**src/rtl/pixel_plotter_pkg.sv**
```systemverilog
// Shared types and defaults for the pixel plotter: FSM state encoding, coordinate type,
// framebuffer/FIFO default sizes and a saturating counter helper.
package pixel_plotter_pkg;

    localparam int DEF_FB_W       = 64;
    localparam int DEF_FB_H       = 64;
    localparam int DEF_FIFO_DEPTH = 4;

    typedef logic signed [31:0] coord_t;

    typedef enum logic [1:0] {
        IDLE  = 2'd0,
        RUN   = 2'd1,
        DRAIN = 2'd2,
        DONE  = 2'd3
    } state_e;

    function automatic logic [15:0] sat_inc(input logic [15:0] v);
        return (v == 16'hFFFF) ? v : v + 16'd1;
    endfunction

endpackage

```
**src/rtl/pixel_plotter_fifo.sv**
```systemverilog
// coord_fifo: synchronous FIFO of precomputed pixel addresses with full/empty flags.
// Storage is unreset; only pointers and occupancy are cleared.
module coord_fifo
    import pixel_plotter_pkg::*;
#(
    parameter int WIDTH = 12,
    parameter int DEPTH = DEF_FIFO_DEPTH
) (
    input  logic             _clock,
    input  logic             _reset,
    input  logic             clear,
    input  logic             push,
    input  logic [WIDTH-1:0] wdata,
    input  logic             pop,
    output logic [WIDTH-1:0] rdata,
    output logic             full,
    output logic             empty
);

    localparam int PW = $clog2(DEPTH);

    logic [WIDTH-1:0] mem [DEPTH];
    logic [PW-1:0]    wr_ptr;
    logic [PW-1:0]    rd_ptr;
    logic [PW:0]      count;
    logic             push_ok;
    logic             pop_ok;

    assign full    = (count == (PW+1)'(DEPTH));
    assign empty   = (count == '0);
    assign push_ok = push & ~full;
    assign pop_ok  = pop & ~empty;
    assign rdata   = mem[rd_ptr];

    always_ff @(posedge _clock) begin
        if (push_ok) begin
            mem[wr_ptr] <= wdata;
        end
    end

    always_ff @(posedge _clock or posedge _reset) begin
        if (_reset) begin
            wr_ptr <= '0;
            rd_ptr <= '0;
            count  <= '0;
        end else if (clear) begin
            wr_ptr <= '0;
            rd_ptr <= '0;
            count  <= '0;
        end else begin
            if (push_ok) wr_ptr <= wr_ptr + 1'b1;
            if (pop_ok)  rd_ptr <= rd_ptr + 1'b1;
            if (push_ok && !pop_ok)      count <= count + 1'b1;
            else if (!push_ok && pop_ok) count <= count - 1'b1;
        end
    end

endmodule

```
**src/rtl/pixel_plotter.sv**
```systemverilog
// Pixel plotter: turns (x, y) pairs into framebuffer writes of a per-frame colour.
// Define PIXEL_PLOTTER_CLIP_EN to discard off-screen pairs; otherwise coordinates wrap.
module pixel_plotter
    import pixel_plotter_pkg::*;
#(
    parameter int FB_W       = DEF_FB_W,
    parameter int FB_H       = DEF_FB_H,
    parameter int FIFO_DEPTH = DEF_FIFO_DEPTH,
    parameter int ADDR_W     = 12
) (
    input  logic               _clock,
    input  logic               _reset,
    input  logic               _start,
    input  logic [7:0]         _color,
    input  logic signed [31:0] _in0,
    input  logic signed [31:0] _in1,
    input  logic               _in_valid,
    output logic               _in_ready,
    input  logic               _in_done,
    output logic [ADDR_W-1:0]  mem_addr,
    output logic [7:0]         mem_wdata,
    output logic               mem_we,
    input  logic               mem_ready,
    output logic [15:0]        plotted,
    output logic [15:0]        clipped,
    output logic               _done
);

    localparam int XW = $clog2(FB_W);
    localparam int YW = $clog2(FB_H);

    state_e            state_q;
    state_e            state_d;
    logic [7:0]        color_q;
    logic              start_frame;
    logic              accept;
    logic              in_clip;
    logic [ADDR_W-1:0] in_addr;
    logic              load;
    logic              bypass;
    logic              fifo_push;
    logic              fifo_pop;
    logic              fifo_full;
    logic              fifo_empty;
    logic [ADDR_W-1:0] fifo_rdata;

    assign start_frame = (state_q == IDLE) & _start;
    assign _in_ready   = (state_q == RUN) & ~fifo_full;
    assign accept      = _in_valid & _in_ready;
    assign _done       = (state_q == DONE);
    assign in_addr     = ADDR_W'({_in1[YW-1:0], _in0[XW-1:0]});

`ifdef PIXEL_PLOTTER_CLIP_EN
    assign in_clip = (_in0 < 0) | (_in0 >= FB_W) | (_in1 < 0) | (_in1 >= FB_H);
`else
    logic unused_coord_bits;
    assign in_clip           = 1'b0;
    assign unused_coord_bits = ^{_in0[31:XW], _in1[31:YW]};
`endif

    // An empty FIFO lets an accepted pair go straight to the output register,
    // so the write can appear the cycle after acceptance.
    assign load      = ~mem_we | mem_ready;
    assign bypass    = load & fifo_empty & accept & ~in_clip;
    assign fifo_push = accept & ~in_clip & ~bypass;
    assign fifo_pop  = load & ~fifo_empty;

    coord_fifo #(
        .WIDTH (ADDR_W),
        .DEPTH (FIFO_DEPTH)
    ) u_fifo (
        ._clock (_clock),
        ._reset (_reset),
        .clear  (start_frame),
        .push   (fifo_push),
        .wdata  (in_addr),
        .pop    (fifo_pop),
        .rdata  (fifo_rdata),
        .full   (fifo_full),
        .empty  (fifo_empty)
    );

    always_comb begin
        state_d = state_q;
        unique case (state_q)
            IDLE:    if (_start) state_d = RUN;
            RUN:     if (_in_done) state_d = DRAIN;
            DRAIN:   if (fifo_empty && !mem_we) state_d = DONE;
            DONE:    state_d = IDLE;
            default: state_d = IDLE;
        endcase
    end

    always_ff @(posedge _clock or posedge _reset) begin
        if (_reset) begin
            state_q <= IDLE;
            color_q <= 8'd0;
        end else begin
            state_q <= state_d;
            if (start_frame) color_q <= _color;
        end
    end

    always_ff @(posedge _clock or posedge _reset) begin
        if (_reset) begin
            mem_we    <= 1'b0;
            mem_addr  <= '0;
            mem_wdata <= 8'd0;
        end else if (start_frame) begin
            mem_we <= 1'b0;
        end else if (load) begin
            if (fifo_pop) begin
                mem_we    <= 1'b1;
                mem_addr  <= fifo_rdata;
                mem_wdata <= color_q;
            end else if (bypass) begin
                mem_we    <= 1'b1;
                mem_addr  <= in_addr;
                mem_wdata <= color_q;
            end else begin
                mem_we <= 1'b0;
            end
        end
    end

    always_ff @(posedge _clock or posedge _reset) begin
        if (_reset) begin
            plotted <= 16'd0;
            clipped <= 16'd0;
        end else if (start_frame) begin
            plotted <= 16'd0;
            clipped <= 16'd0;
        end else begin
            if (mem_we && mem_ready) plotted <= sat_inc(plotted);
            if (accept && in_clip)   clipped <= sat_inc(clipped);
        end
    end

endmodule
```
**config.mk**
```make
export PLATFORM = ihp-sg13g2
export DESIGN_NAME = pixel_plotter
export DESIGN_NICKNAME = d
export VERILOG_FILES = /design/src/rtl/pixel_plotter_pkg.sv /design/src/rtl/pixel_plotter_fifo.sv /design/src/rtl/pixel_plotter.sv
export SDC_FILE = /design/constraint.sdc
export NUM_CORES = 1
export LEC_CHECK = 0
export ABC_AREA = 1
export BUFFER_PORTS_ARGS = -buffer_cell sg13g2_buf_4
export CAP_MARGIN = 10
export CORE_MARGIN = 20
export CORE_UTILIZATION = 29
export CTS_CLUSTER_DIAMETER = 200
export DETAILED_ROUTE_END_ITERATION = 16
export SLEW_MARGIN = 15
export SYNTH_ARGS = -nofsm -noshare
export SYNTH_HDL_FRONTEND = slang
export SYNTH_SLANG_ARGS = --single-unit
```
**constraint.sdc**
```tcl
create_clock -name _clock -period 1.8 [get_ports _clock]
set_clock_uncertainty 0.1 [all_clocks]
set_input_delay 0.36 -clock _clock [delete_from_list [all_inputs] [get_ports _clock]]
set_output_delay 0.36 -clock _clock [all_outputs]
set_load 0.05 [all_outputs]
```
== Word level (Yosys, flattened, before mapping) ==
Memories as Yosys holds them, arrays and structs flattened.
Cells that the tools add are included.

* Flip-flop bits (word level): 70
* Bits in latches: 0
* Memory bits (writable): 48
* ROM bits: 0
* Input port bits: 78
* Output and inout port bits: 55
* Memories: 1

* Add/sub/neg operators: 5
* $mul: 0
* Div/mod/pow operators: 0
* Magnitude comparators: 0
* Equality and inequality tests: 9
* Shift-type cells: 0
* Multiplexer cells: 25
* Bitwise logic cells: 15
* Reductions and logical operators: 18

{| class="wikitable"
|+ Memories
! name !! words !! width !! rd ports !! clocked after Yosys merged registers in !! wr ports !! line !! source
|-
| u_fifo.mem || 4 || 12 || 1 || 0 || 1 || pixel_plotter_fifo.sv:22 || <nowiki>logic [WIDTH-1:0] mem [DEPTH];</nowiki>
|}

{| class="wikitable"
|+ Operators with widths
! operator !! count
|-
| 16-bit two-way mux || 4
|-
| 12-bit two-way mux || 2
|-
| 16-bit by 1-bit adder with 16-bit output (second input constant) || 1
|-
| 16-bit equality test (second input constant) || 1
|-
| 8-bit two-way mux || 2
|-
| 2-bit two-way mux || 7
|-
| 2-bit nonzero test || 5
|-
| 1-bit bitwise AND || 9
|-
| 3-bit two-way mux || 3
|-
| 2-bit != test (second input constant) || 4
|-
| 2-bit case mux with 4 select lines || 1
|-
| 1-bit two-way mux || 6
|-
| 3-bit AND reduction || 2
|-
| 1-bit NOT || 5
|-
| 2-bit by 1-bit adder with 2-bit output (second input constant) || 2
|-
| 2-bit equality test (second input constant) || 2
|-
| 1-bit logical AND || 4
|-
| 3-bit by 1-bit adder with 3-bit output (second input constant) || 1
|-
| 3-bit equality test (second input constant) || 1
|-
| 1-bit zero test || 3
|-
| 3-bit zero test || 1
|-
| 3-bit nonzero test || 1
|-
| 3-bit by 1-bit subtractor with 3-bit output (second input constant) || 1
|-
| 2-bit by 1-bit equality test with 1-bit output (second input constant) || 1
|-
| 3 further kinds || 3
|}

== Longest topological paths before layout ==
Gate-level depths: netlist of the first run.

* Word-level depth: 13
* Mapped depth: 12
* Depth with buffers taken out: 11

== By module ==
From an unflattened synthesis of the first run, not the netlist that was laid out.

* Cell total of the unflattened synthesis: 579
* Area total of the unflattened synthesis: 8966.3 µm²

{| class="wikitable"
|+ By module, submodules not included
! module !! instances !! cells an instance !! area each (µm²) !! seq. area each (µm²)
|-
| coord_fifo || 1 || 294 || 4682.5 || 2694.4
|-
| pixel_plotter || 1 || 285 || 4283.8 || 2302.5
|}

== Worst setup path before layout of the first run ==
Ideal clock, no wire load.

* Path type: flip-flop to flip-flop
* Start: register plotted[0]
* End: register plotted[5]
* Arrival: 1.666 ns
* Required time: 1.580 ns
* Setup slack: -0.085 ns
* Cell stages (with the launch flop): 13
* Path buffers: 2
* Clock period less this slack: 1.885 ns
* Path through: dfrbpq_1 nand2_2 nor3_2 nand4_1 nor3_2 nand4_1 nor3_2 nand3_1 buf_4 nand2_2 buf_8 nand3_1 nand2_1

* Cells in the longest elaborated chain, start to end: 4
* Elaborated cells between the ends (all ways): 7

{| class="wikitable"
|+ RTL lines
! what !! line !! source
|-
| from (decl) || pixel_plotter.sv:24 || <nowiki>output logic [15:0] plotted,</nowiki>
|-
| from (signal assigned) || pixel_plotter.sv:134 || <nowiki>if (mem_we && mem_ready) plotted <= sat_inc(plotted);</nowiki>
|-
| 16-bit by 1-bit adder with 16-bit output || pixel_plotter_pkg.sv:19 || <nowiki>return (v == 16'hFFFF) ? v : v + 16'd1;</nowiki>
|-
| 16-bit two-way mux || pixel_plotter_pkg.sv:19 ||
|-
| 16-bit two-way mux || pixel_plotter.sv:134 ||
|-
| 16-bit two-way mux || pixel_plotter.sv:130 || <nowiki>end else if (start_frame) begin</nowiki>
|}

Parallel ways exist; a longest one is shown, timed or not. The select of a mux whose other input is x is not followed.
A chain may end at the register's enable or synchronous reset.

== Worst setup path after layout of the first run ==
* Start: register plotted[1]
* End: register plotted[5]

The elaborated chain is that of the path after synthesis.

==> metrics.md, run 1 <==
| Metric | Value |
|---|---|
| Outcome | `finished with violations` |
| Failing checks | `max-fanout violations` |
| Metal4 global-route usage | `0` |
| Initial antenna violation count | `0` |
| Slew @ Worst Pin | `roughly 370 ps` |
| Max-fanout violation count | `1` |
| GRT busiest layer | `Metal2` |
| Clock slew at reported path FFs | `30 ps` |
| CTS tree | `done` |
| Synthesized area | `8903 um^2` |
| Non-Filler Instances | `743` |
| Maxcap violations | `0` |
| Min Clock Period, post-route | `1720 ps` |
| Hold Path Stages | `3` |
| Top Ports | `133` |
| Routed WL | `roughly 16 mm` |
| Share of cells above drive strength 1 | `0.1696` |
| N_diodes | `0` |
| Worst slew margin | `0.8515` |
| Post-Syn Instances | `564` |
| RSZ-0062 raised after global routing | `true` |
| Netlist cell types | `25` |
| Prevailing post-synth register cell | `dfrbpq_1` |
| Clock Power Share | `0.212` |
| Top area cells in the synthesized netlist | `dfrbpq_1 (56%), o21ai_1 (10%), nand2_1 (7.5%)` |
| Gr usage total | `0.04706` |
| DRT antenna net count | `0` |
| Max-slew violations | `0` |
| Fin crit share | `0.9554` |
| Synth warnings | `1` |
| Worst EP required | `1880 ps` |
| Worst min-delay path startpoint | `_color[3]` |
| Die Ht | `215.2 um` |
| Startpoint Class | `flop` |
| Achievable frequency | `581.5 MHz` |
| Placed instance count | `701` |
| CP arrival | `between 1500 and 2000 ps` |
| DRC | `0` |
| Worst-Skew Late Latency | `300 ps` |
| Power Density | `835.9 nW/um^2` |
| Worst hold path class | `input pin to flop` |
| Die W | `215.2 um` |
| Largest area contributor in the netlist | `dfrbpq_1` |
| Layout area overhead | `28.06%` |
| Routed WL per cell | `21.82 um` |
| GPL Wtd Cong | `a little over 0.5` |
| Die Footprint | `46320 um^2` |
| PortBufs | `64` |
| Post-synthesis sequential area ratio | `0.5612` |
| Global route overflow | `0` |
| Clock buffer depth | `2` |
| Flop2flop setup slack | `80 ps` |
| Setup total negative slack | `0 ps` |
| Worst path cell trace | `nand2_2 -> nor3_2 -> nand4_1 -> nor3_2 -> nand4_1 -> nor3_2 -> nand3_1 -> buf_2 -> nand2_2 -> buf_8 -> nand3_1 -> nand2_1` |
| Critical path class | `flop to flop` |
| Power Internal | `6.790 mW` |
| Maximum vdd drop | `14.59 mV` |
| Hold Buf Count CTS | `0` |
| Core area | `roughly 30000 um^2` |
| Critical path fanouts, max | `4` |
| Switching power share of the total | `0.2874` |
| Total vias in the final route | `3930` |
| Reg2reg path depth | `12` |
| Critical path capture point type | `flop` |
| Number of well taps | `0` |
| Hold Fails Final Rpt | `0` |
| NetSw | `2.739 mW` |
| Final setup viols | `0` |
| Crit path largest cell delay | `190 ps` |
| Max stage delay cell, worst path | `dfrbpq_2` |
| CTS H-tree lvls | `4` |
| GRT Metal2 Usage | `0.1138` |
| Post-synth top area share | `0.5612` |
| Avg Cell Area, Syn | `15.79 um^2` |
| DP Wirelength | `12.51 mm` |
| Grt Metal3 use | `0.07808` |
| CTS Sinks | `~100` |
| FF+latch count, synth | `about 100` |
| FF-to-FF End | `plotted[5]$_DFFE_PP0P_` |
| Root buffer cell | `buf_8` |
| Num rows | `45` |
| R2R Path Start | `plotted[1]$_DFFE_PP0P_` |
| Drt first pass iters | `4` |
| Vias/cell | `5.289` |
| Largest net degree at the start of global routing | `17` |
| Comb pwr share | `0.301` |
| First-pass GRT wire length | `25.07 mm` |
| Hold Path Sink | `color_q[3]$_DFFE_PP0P_` |
| First DRT Iteration DRCs | `between 100 and 150` |
| Initial Util | `0.2996` |
| Power share of the sequential group | `0.486` |
| Vias in the first global route | `a little over 4000` |
| Nets@finish | `813` |
| Total CTS buffers | `17` |
| Most used cell, CP | `nor3_2` |
| Pleak | `1211 nW` |
==> critical path, delay by kind of cell, from the launching register on <==
kind / cells / cell delay (ps)
flops: 1 / 190
buf+inv: 2 / 210
simple gates: 10 / 1120
==> power groups by stage <==
| stage | combinational, mW | clock, mW | sequential [mW] |
|---|---|---|---|
| finish | 2.87 | 2.02 | 4.64 |
| global route | 3.18 | 2.14 | 4.71 |
| floorplan | 1.53 | 0 | 5.03 |
| detailed placement | 2.82 | 0 | 4.67 |
| CTS | 2.84 | 2.06 | 4.65 |
| global placement | 2.77 | 0 | 4.66 |
==> routing by layer <==
| metal | wire [um] | vias up | part of all wire |
|---|---|---|---|
| Metal1 | - | 2196 | - |
| Metal2 | 8907 | 1712 | 0.55 |
| Metal3 | 7216 | 22 | 0.45 |
| Metal4 | 89 | 0 | 0.0055 |
| Metal5 | 0 | - | 0 |
==> state kept, by name, indices dropped and copies added, names as in the netlist <==
name	flops
state_q	2
u_fifo.wr_ptr	2
plotted	16
mem_wdata	8
u_fifo.count	3
mem_addr	12
mem_we	1
u_fifo.mem	48
color_q	8
u_fifo.rd_ptr	2
==> cell families (layout without fill, tap and decap cells) <==
logic type	Yosys count	count (layout)	synth area share
mux	14	14	0.02853
compound gates	147	147	0.1498
flops	102	102	0.5612
other cells	2	64	0.001630
simple gates	179	179	0.1647
buf+inv	116	233	0.08763
xor+xnor	4	4	0.006521
==> cell usage after synthesis (6+ instances only) <==
library cell and number:
nand4_1 8, inv_1 68, nand2_1 92, o21ai_1 102, nor2b_1 8, nor2_1 22
dfrbpq_1 102, a21oi_1 45, buf_1 41, nand3_1 30, nand2b_1 6, mux2_1 14
==> per-stage QoR <==
stage               setup slack [ps]  hold WS [ps]  utilization  cell area (um^2)  power [mW]
global route                  -74.71         122.8       0.3836             11400       10.03
CTS                            33.05         118.5       0.3764             11190       9.549
floorplan                      9.837         167.9            -              9366       6.551
finish                         80.23         137.7       0.3836             11400       9.530
detailed placement             57.76         180.9       0.3493             10380       7.490
global placement               113.2         178.5       0.3493             10380       7.431
==> placed cells by master (no fill, tap or decap), drive strengths merged <==
cell and n:
mux2 14, tielo 16, buf 153, xnor2 3, nand2 95, inv 80, a21oi 45, nor2b 8
and3 2, nor3 8, nand4 8, nor2 22, nand3 30, nand2b 6, o21ai 102, xor2 1
tiehi 48, dfrbpq 102
==> final cells by class <==
class	instances	area, um^2
Multi-Input combinational cell	344	3155
Inverter	70	388.3
Clock inverter	10	54.43
Clock buffer	17	749.3
Sequential cell	102	5004
Fill cell	1874	18320
Timing Repair Buffer	136	1586
Tie cell	64	464.5
==> timing repair <==
item,in CTS,in global routing
setup buffers,0,15
endpoints found under the hold margin,0,0
gates resized for setup,0,16
setup endpoints to repair,0,60
==> how the worst max path moves through the flow <==
stage / start / slack, ps / cells past startpoint / endpoint
after CTS: state_q[0]$_DFFE_PP0P_ / 30 / 11 / u_fifo.mem[3][9]$_DFFE_PP_
after global routing: plotted[0]$_DFFE_PP0P_ / -70 / 12 / plotted[2]$_DFFE_PP0P_
after floorplan: plotted[1]$_DFFE_PP0P_ / 10 / 12 / plotted[5]$_DFFE_PP0P_
after global placement: plotted[0]$_DFFE_PP0P_ / 110 / 11 / plotted[2]$_DFFE_PP0P_
after detailed placement: state_q[0]$_DFFE_PP0P_ / 60 / 11 / u_fifo.mem[3][9]$_DFFE_PP_
final: plotted[1]$_DFFE_PP0P_ / 80 / 12 / plotted[5]$_DFFE_PP0P_
Note: power is estimated with default switching activity, not from simulation.
==> inputs of run 2 (changes only) <==
- RECOVER_POWER: unset -> 25
==> run 2 against run 1 <==
  * The run still ends with max-fanout violations unresolved
  * Register-to-register slack hardly changed
  * Clock power hardly changed
  * Largest cell class unchanged
  * Highest routed layer unchanged
  * Combinational power is essentially flat
  * Non-clock buffer count stayed put
  * Via count is 0.48% higher
==> metrics.md, run 2 (same netlist as run 1, synthesis figures left out) <==
| Metric | Value |
|---|---|
| Hold Fails Final Rpt | `0` |
| Top Ports | `133` |
| Maxcap violations | `0` |
| CTS tree | `done` |
| Non-Filler Instances | `743` |
| Hold Buf Count CTS | `0` |
| Startpoint Class | `flop` |
| Vias in the first global route | `4032` |
| Drt first pass iters | `4` |
| Total vias in the final route | `3949` |
| Max-slew violations | `0` |
| Share of cells above drive strength 1 | `0.1615` |
| Worst-Skew Late Latency | `300 ps` |
| Layout area overhead | `27.90%` |
| Failing checks | `max-fanout violations` |
| Power Density | `approximately 840 nW/um^2` |
| CP arrival | `1800 ps` |
| Largest regs | `u_fifo.mem (48), plotted (16), mem_addr (12)` |
| Slew @ Worst Pin | `371.5 ps` |
| Die Footprint | `46320 um^2` |
| Gr usage total | `0.04706` |
| Min Clock Period, post-route | `1721 ps` |
| Largest net degree at the start of global routing | `17` |
| Number of well taps | `0` |
| GPL Wtd Cong | `approximately 0.51` |
| Pleak | `1211 nW` |
| Critical path fanouts, max | `4` |
| Global route overflow | `0` |
| CTS H-tree lvls | `4` |
| Core area | `roughly 30000 um^2` |
| Routed WL | `~16 mm` |
| First-pass GRT wire length | `roughly 25 mm` |
| WHS | `137.6 ps` |
| Vias/cell | `~5.3` |
| Worst hold path class | `input pin to flop` |
| Critical path class | `flop to flop` |
| Num rows | `between 40 and 50` |
| Fill cells | `1874` |
| Initial antenna violation count | `0` |
| CTS Sinks | `102` |
| Worst EP required | `1880 ps` |
| Root buffer cell | `buf_8` |
| Post-place setup slack | `57.76 ps` |
| Commonest non-fill, non-tap cell in the layout | `o21ai_1` |
| DP Wirelength | `12.51 mm` |
| First DRT Iteration DRCs | `roughly 120` |
| N_diodes | `0` |
| DRC | `0` |
| Reg with most FFs | `u_fifo.mem` |
| RSZ-0062 raised after global routing | `true` |
| Initial Util | `0.2996` |
| Achievable frequency | `581.2 MHz` |
| Die Ht | `215.2 um` |
| Routed WL per cell | `21.86 um` |
| Clock slew at reported path FFs | `around 30 ps` |
| Clock buffer depth | `2` |
| Nets@finish | `813` |
| Maximum vdd drop | `14.61 mV` |
| Die W | `215.2 um` |
| Total CTS buffers | `17` |
| Most frequent cells in the layout | `o21ai_1 (102), dfrbpq_1 (98), nand2_1 (84)` |
| PortBufs | `64` |
| Fin crit share | `0.9559` |
| Max-fanout violation count | `1` |
| DRT antenna net count | `0` |
| Placed instance count | `701` |
| Final setup viols | `0` |
| Worst slew margin | `0.8519` |
| Max reg flops | `48` |
| Critical path capture point type | `flop` |
| Setup WS post-layout | `79.46 ps` |
| Outcome | `finished with violations` |
-- run 2: cell types whose count changed in the layout (fill, tap and decap cells not counted), sizes merged --
cell / previous run / this run
dlygate4sd2: 0 / 1
buf: 153 / 152
-- run 2: layout make-up --
type | instances | area (um^2) | area share
inverter | 70 | 388.3 | 0.03410
multi-input combinational | 344 | 3155 | 0.2771
sequential | 102 | 5004 | 0.4395
tie | 64 | 464.5 | 0.04079
timing repair buffer | 136 | 1571 | 0.1380
clock inverter | 10 | 54.43 | 0.004780
clock buffer | 17 | 749.3 | 0.06581
-- run 2: final timing paths --
kind,startpoint,end,slack (ps),depth (start not counted)
max in group asynchronous,_reset,u_fifo.rd_ptr[1]$_DFFE_PP0P_,680,4
min in group asynchronous,_reset,plotted[0]$_DFFE_PP0P_,400,2
hold reg to reg,u_fifo.mem[2][6]$_DFFE_PP_,u_fifo.mem[2][6]$_DFFE_PP_,190,2
setup / recovery,plotted[1]$_DFFE_PP0P_,plotted[5]$_DFFE_PP0P_,80,12
hold / removal,_color[3],color_q[3]$_DFFE_PP0P_,140,3
setup reg to reg,plotted[1]$_DFFE_PP0P_,plotted[5]$_DFFE_PP0P_,80,12
-- run 2: per-stage QoR --
step	total power, mW	setup TNS [ps]	util	instance area, um^2
2_1_floorplan	6.551	0	-	9366
3_3_place_gp	7.431	0	0.3493	10380
3_5_place_dp	7.490	0	0.3493	10380
4_1_cts	9.549	0	0.3764	11190
5_1_grt	10.03	-808.9	0.3832	11390
6_report	9.531	0	0.3832	11390
-- run 2: power by group --
part,switching (mW),internal [mW],total (mW)
clock,0.674,1.35,2.02
combinational,1.74,1.13,2.87
sequential,0.329,4.31,4.64
-- run 2: metal layers --
layer	vias to the layer above	GRT usage	wire, um
Metal5	-	0	0
Metal4	0	0	94
Metal3	20	0.07808	7212
Metal2	1731	0.1138	8936
Metal1	2198	-	-
-- run 2: worst max-delay path: stages (launching register included) --
cell and delay, ps:
dfrbpq_2 190, nand2_2 70, nor3_2 110, nand4_1 170, nor3_2 150, nand4_1 160, nor3_2 140, nand3_1 120
buf_2 120, nand2_2 60, buf_8 90, nand3_1 70, nand2_1 60
-- run 2: timing repair --
| item | 4_1_cts | 5_1_grt |
|---|---|---|
| setup endpoints to repair | 0 | 60 |
| setup buffers | 0 | 15 |
| resized for setup | 0 | 16 |
==> inputs of run 3 (changes only) <==
- PLACE_DENSITY: unset -> 0.59
==> run 3 against run 2 <==
  * The flow still finishes with violations (max-fanout violations)
  * Routed wire length grew 1.2%
  * Die area is the same
  * Hold slack is essentially flat
  * Largest power group unchanged
  * Highest routed layer unchanged
==> metrics.md, run 3 (same netlist as run 1, synthesis figures left out) <==
| Metric | Value |
|---|---|
| Num rows | `45` |
| Nets@finish | `816` |
| First DRT Iteration DRCs | `96` |
| CTS tree | `done` |
| Total vias in the final route | `3884` |
| Drt first pass iters | `4` |
| Top Ports | `133` |
| CP arrival | `roughly 1800 ps` |
| DRC | `0` |
| Initial antenna violation count | `0` |
| Achievable frequency | `574.0 MHz` |
| PortBufs | `64` |
| Initial Util | `0.2996` |
| Pleak | `1209 nW` |
| Setup WS post-layout | `57.72 ps` |
| Core area | `29720 um^2` |
| Vias/cell | `5.206` |
| DRT antenna net count | `0` |
| Power Density | `832.6 nW/um^2` |
| First-pass GRT wire length | `roughly 26 mm` |
| Startpoint Class | `flop` |
| CTS Sinks | `102` |
| Reg with most FFs | `u_fifo.mem` |
| Die Ht | `215.2 um` |
| Largest net degree at the start of global routing | `17` |
| Hold Path Stages | `3` |
| Reg2reg path depth | `12` |
| Critical path class | `flop to flop` |
| Worst slew margin | `0.8717` |
| Maxcap violations | `0` |
| Number of well taps | `0` |
| Vias in the first global route | `4103` |
| Fin crit share | `0.9679` |
| Share of cells above drive strength 1 | `0.1622` |
| Global route overflow | `0` |
| Layout area overhead | `28.39%` |
| Die W | `215.2 um` |
| Worst-Skew Late Latency | `300 ps` |
| Failing checks | `max-fanout violations` |
| Min Clock Period, post-route | `1742 ps` |
| Most frequent cells in the layout | `o21ai_1 (102), dfrbpq_1 (98), nand2_1 (80)` |
| Max reg flops | `48` |
| GPL Wtd Cong | `0.5095` |
| Total CTS buffers | `17` |
| Setup total negative slack | `0 ps` |
| Critical path fanouts, max | `8` |
| Max-fanout violation count | `1` |
| Outcome | `finished with violations` |
| Root buffer cell | `buf_8` |
| Max-slew violations | `0` |
| Routed WL per cell | `22.02 um` |
| Maximum vdd drop | `9.384 mV` |
| Worst hold path class | `input pin to flop` |
| RSZ-0062 raised after global routing | `true` |
| Routed WL | `16.43 mm` |
| Clock buffer depth | `2` |
| Post-place setup slack | `89.67 ps` |
| Largest regs | `u_fifo.mem (48), plotted (16), mem_addr (12)` |
| Critical path capture point type | `flop` |
| WHS | `roughly 140 ps` |
| Gr usage total | `0.04899` |
| Worst EP required | `1890 ps` |
| Slew @ Worst Pin | `321.6 ps` |
| Final setup viols | `0` |
| Hold Fails Final Rpt | `0` |
| N_diodes | `0` |
| Clock slew at reported path FFs | `30 ps` |
| CTS H-tree lvls | `4` |
| Die Footprint | `between 40000 and 50000 um^2` |
| Commonest non-fill, non-tap cell in the layout | `o21ai_1` |
| DP Wirelength | `12.55 mm` |
## run 3: cell types whose count changed in the layout (fill, tap and decap cells not counted), sizes merged
cell,before,now
buf,152,155
## run 3: worst paths after layout
check                                             from                     endpoint  slack [ps]
setup reg to reg                plotted[0]$_DFFE_PP0P_       plotted[7]$_DFFE_PP0P_          60
min in group asynchronous                       _reset       plotted[4]$_DFFE_PP0P_         430
hold reg to reg            u_fifo.mem[2][11]$_DFFE_PP_  u_fifo.mem[2][11]$_DFFE_PP_         190
hold / removal                               _color[2]       color_q[2]$_DFFE_PP0P_         140
max in group asynchronous                       _reset      mem_addr[6]$_DFFE_PP0P_         670
setup / recovery                plotted[0]$_DFFE_PP0P_       plotted[7]$_DFFE_PP0P_          60
## run 3: cell type report
cell class	instances	area, um^2
fillers	1869	18290
inverters	70	388.3
clock inverters	10	54.43
multi-input cells	344	3184
tie cells	64	464.5
repair buffers	139	1586
flip-flops and latches	102	5004
clock buffers	17	749.3
## run 3: per-stage QoR
| step | cell area, um^2 | power (mW) | util | std cells |
|---|---|---|---|---|
| 6_report | 11430 | 9.517 | 0.3846 | 746 |
| 5_1_grt | 11430 | 10.04 | 0.3846 | 746 |
| 3_5_place_dp | 10380 | 7.489 | 0.3492 | 705 |
| 3_3_place_gp | 10380 | 7.446 | 0.3492 | 705 |
| 2_1_floorplan | 9366 | 6.551 | - | 626 |
| 4_1_cts | 11180 | 9.549 | 0.3763 | 732 |
## run 3: report_power, final
part           internal [mW]  switching, mW
Clock                   1.35          0.673
Combinational           1.12           1.74
Sequential              4.31          0.326
## run 3: worst max-delay path, stage by stage (launching register included)
cell	delay (ps)
dfrbpq_2	190
nand2_2	70
nor3_2	120
nand4_1	190
nor3_2	140
nand4_1	160
nor3_2	150
nand3_1	130
buf_4	120
nand2_2	60
buf_8	90
nand2_2	40
nor2b_2	80
## run 3: metal layers
layer	wire [um]	global-route usage
Metal5	0	0
Metal4	55	0
Metal3	7576	0.08341
Metal2	8799	0.1158
## run 3: timing repair
item                       CTS  global route
resized for setup            0            24
hold endpoints to repair     0             0
setup buffers                0            15
hold buffers                 0             0
setup endpoints to repair    0            51
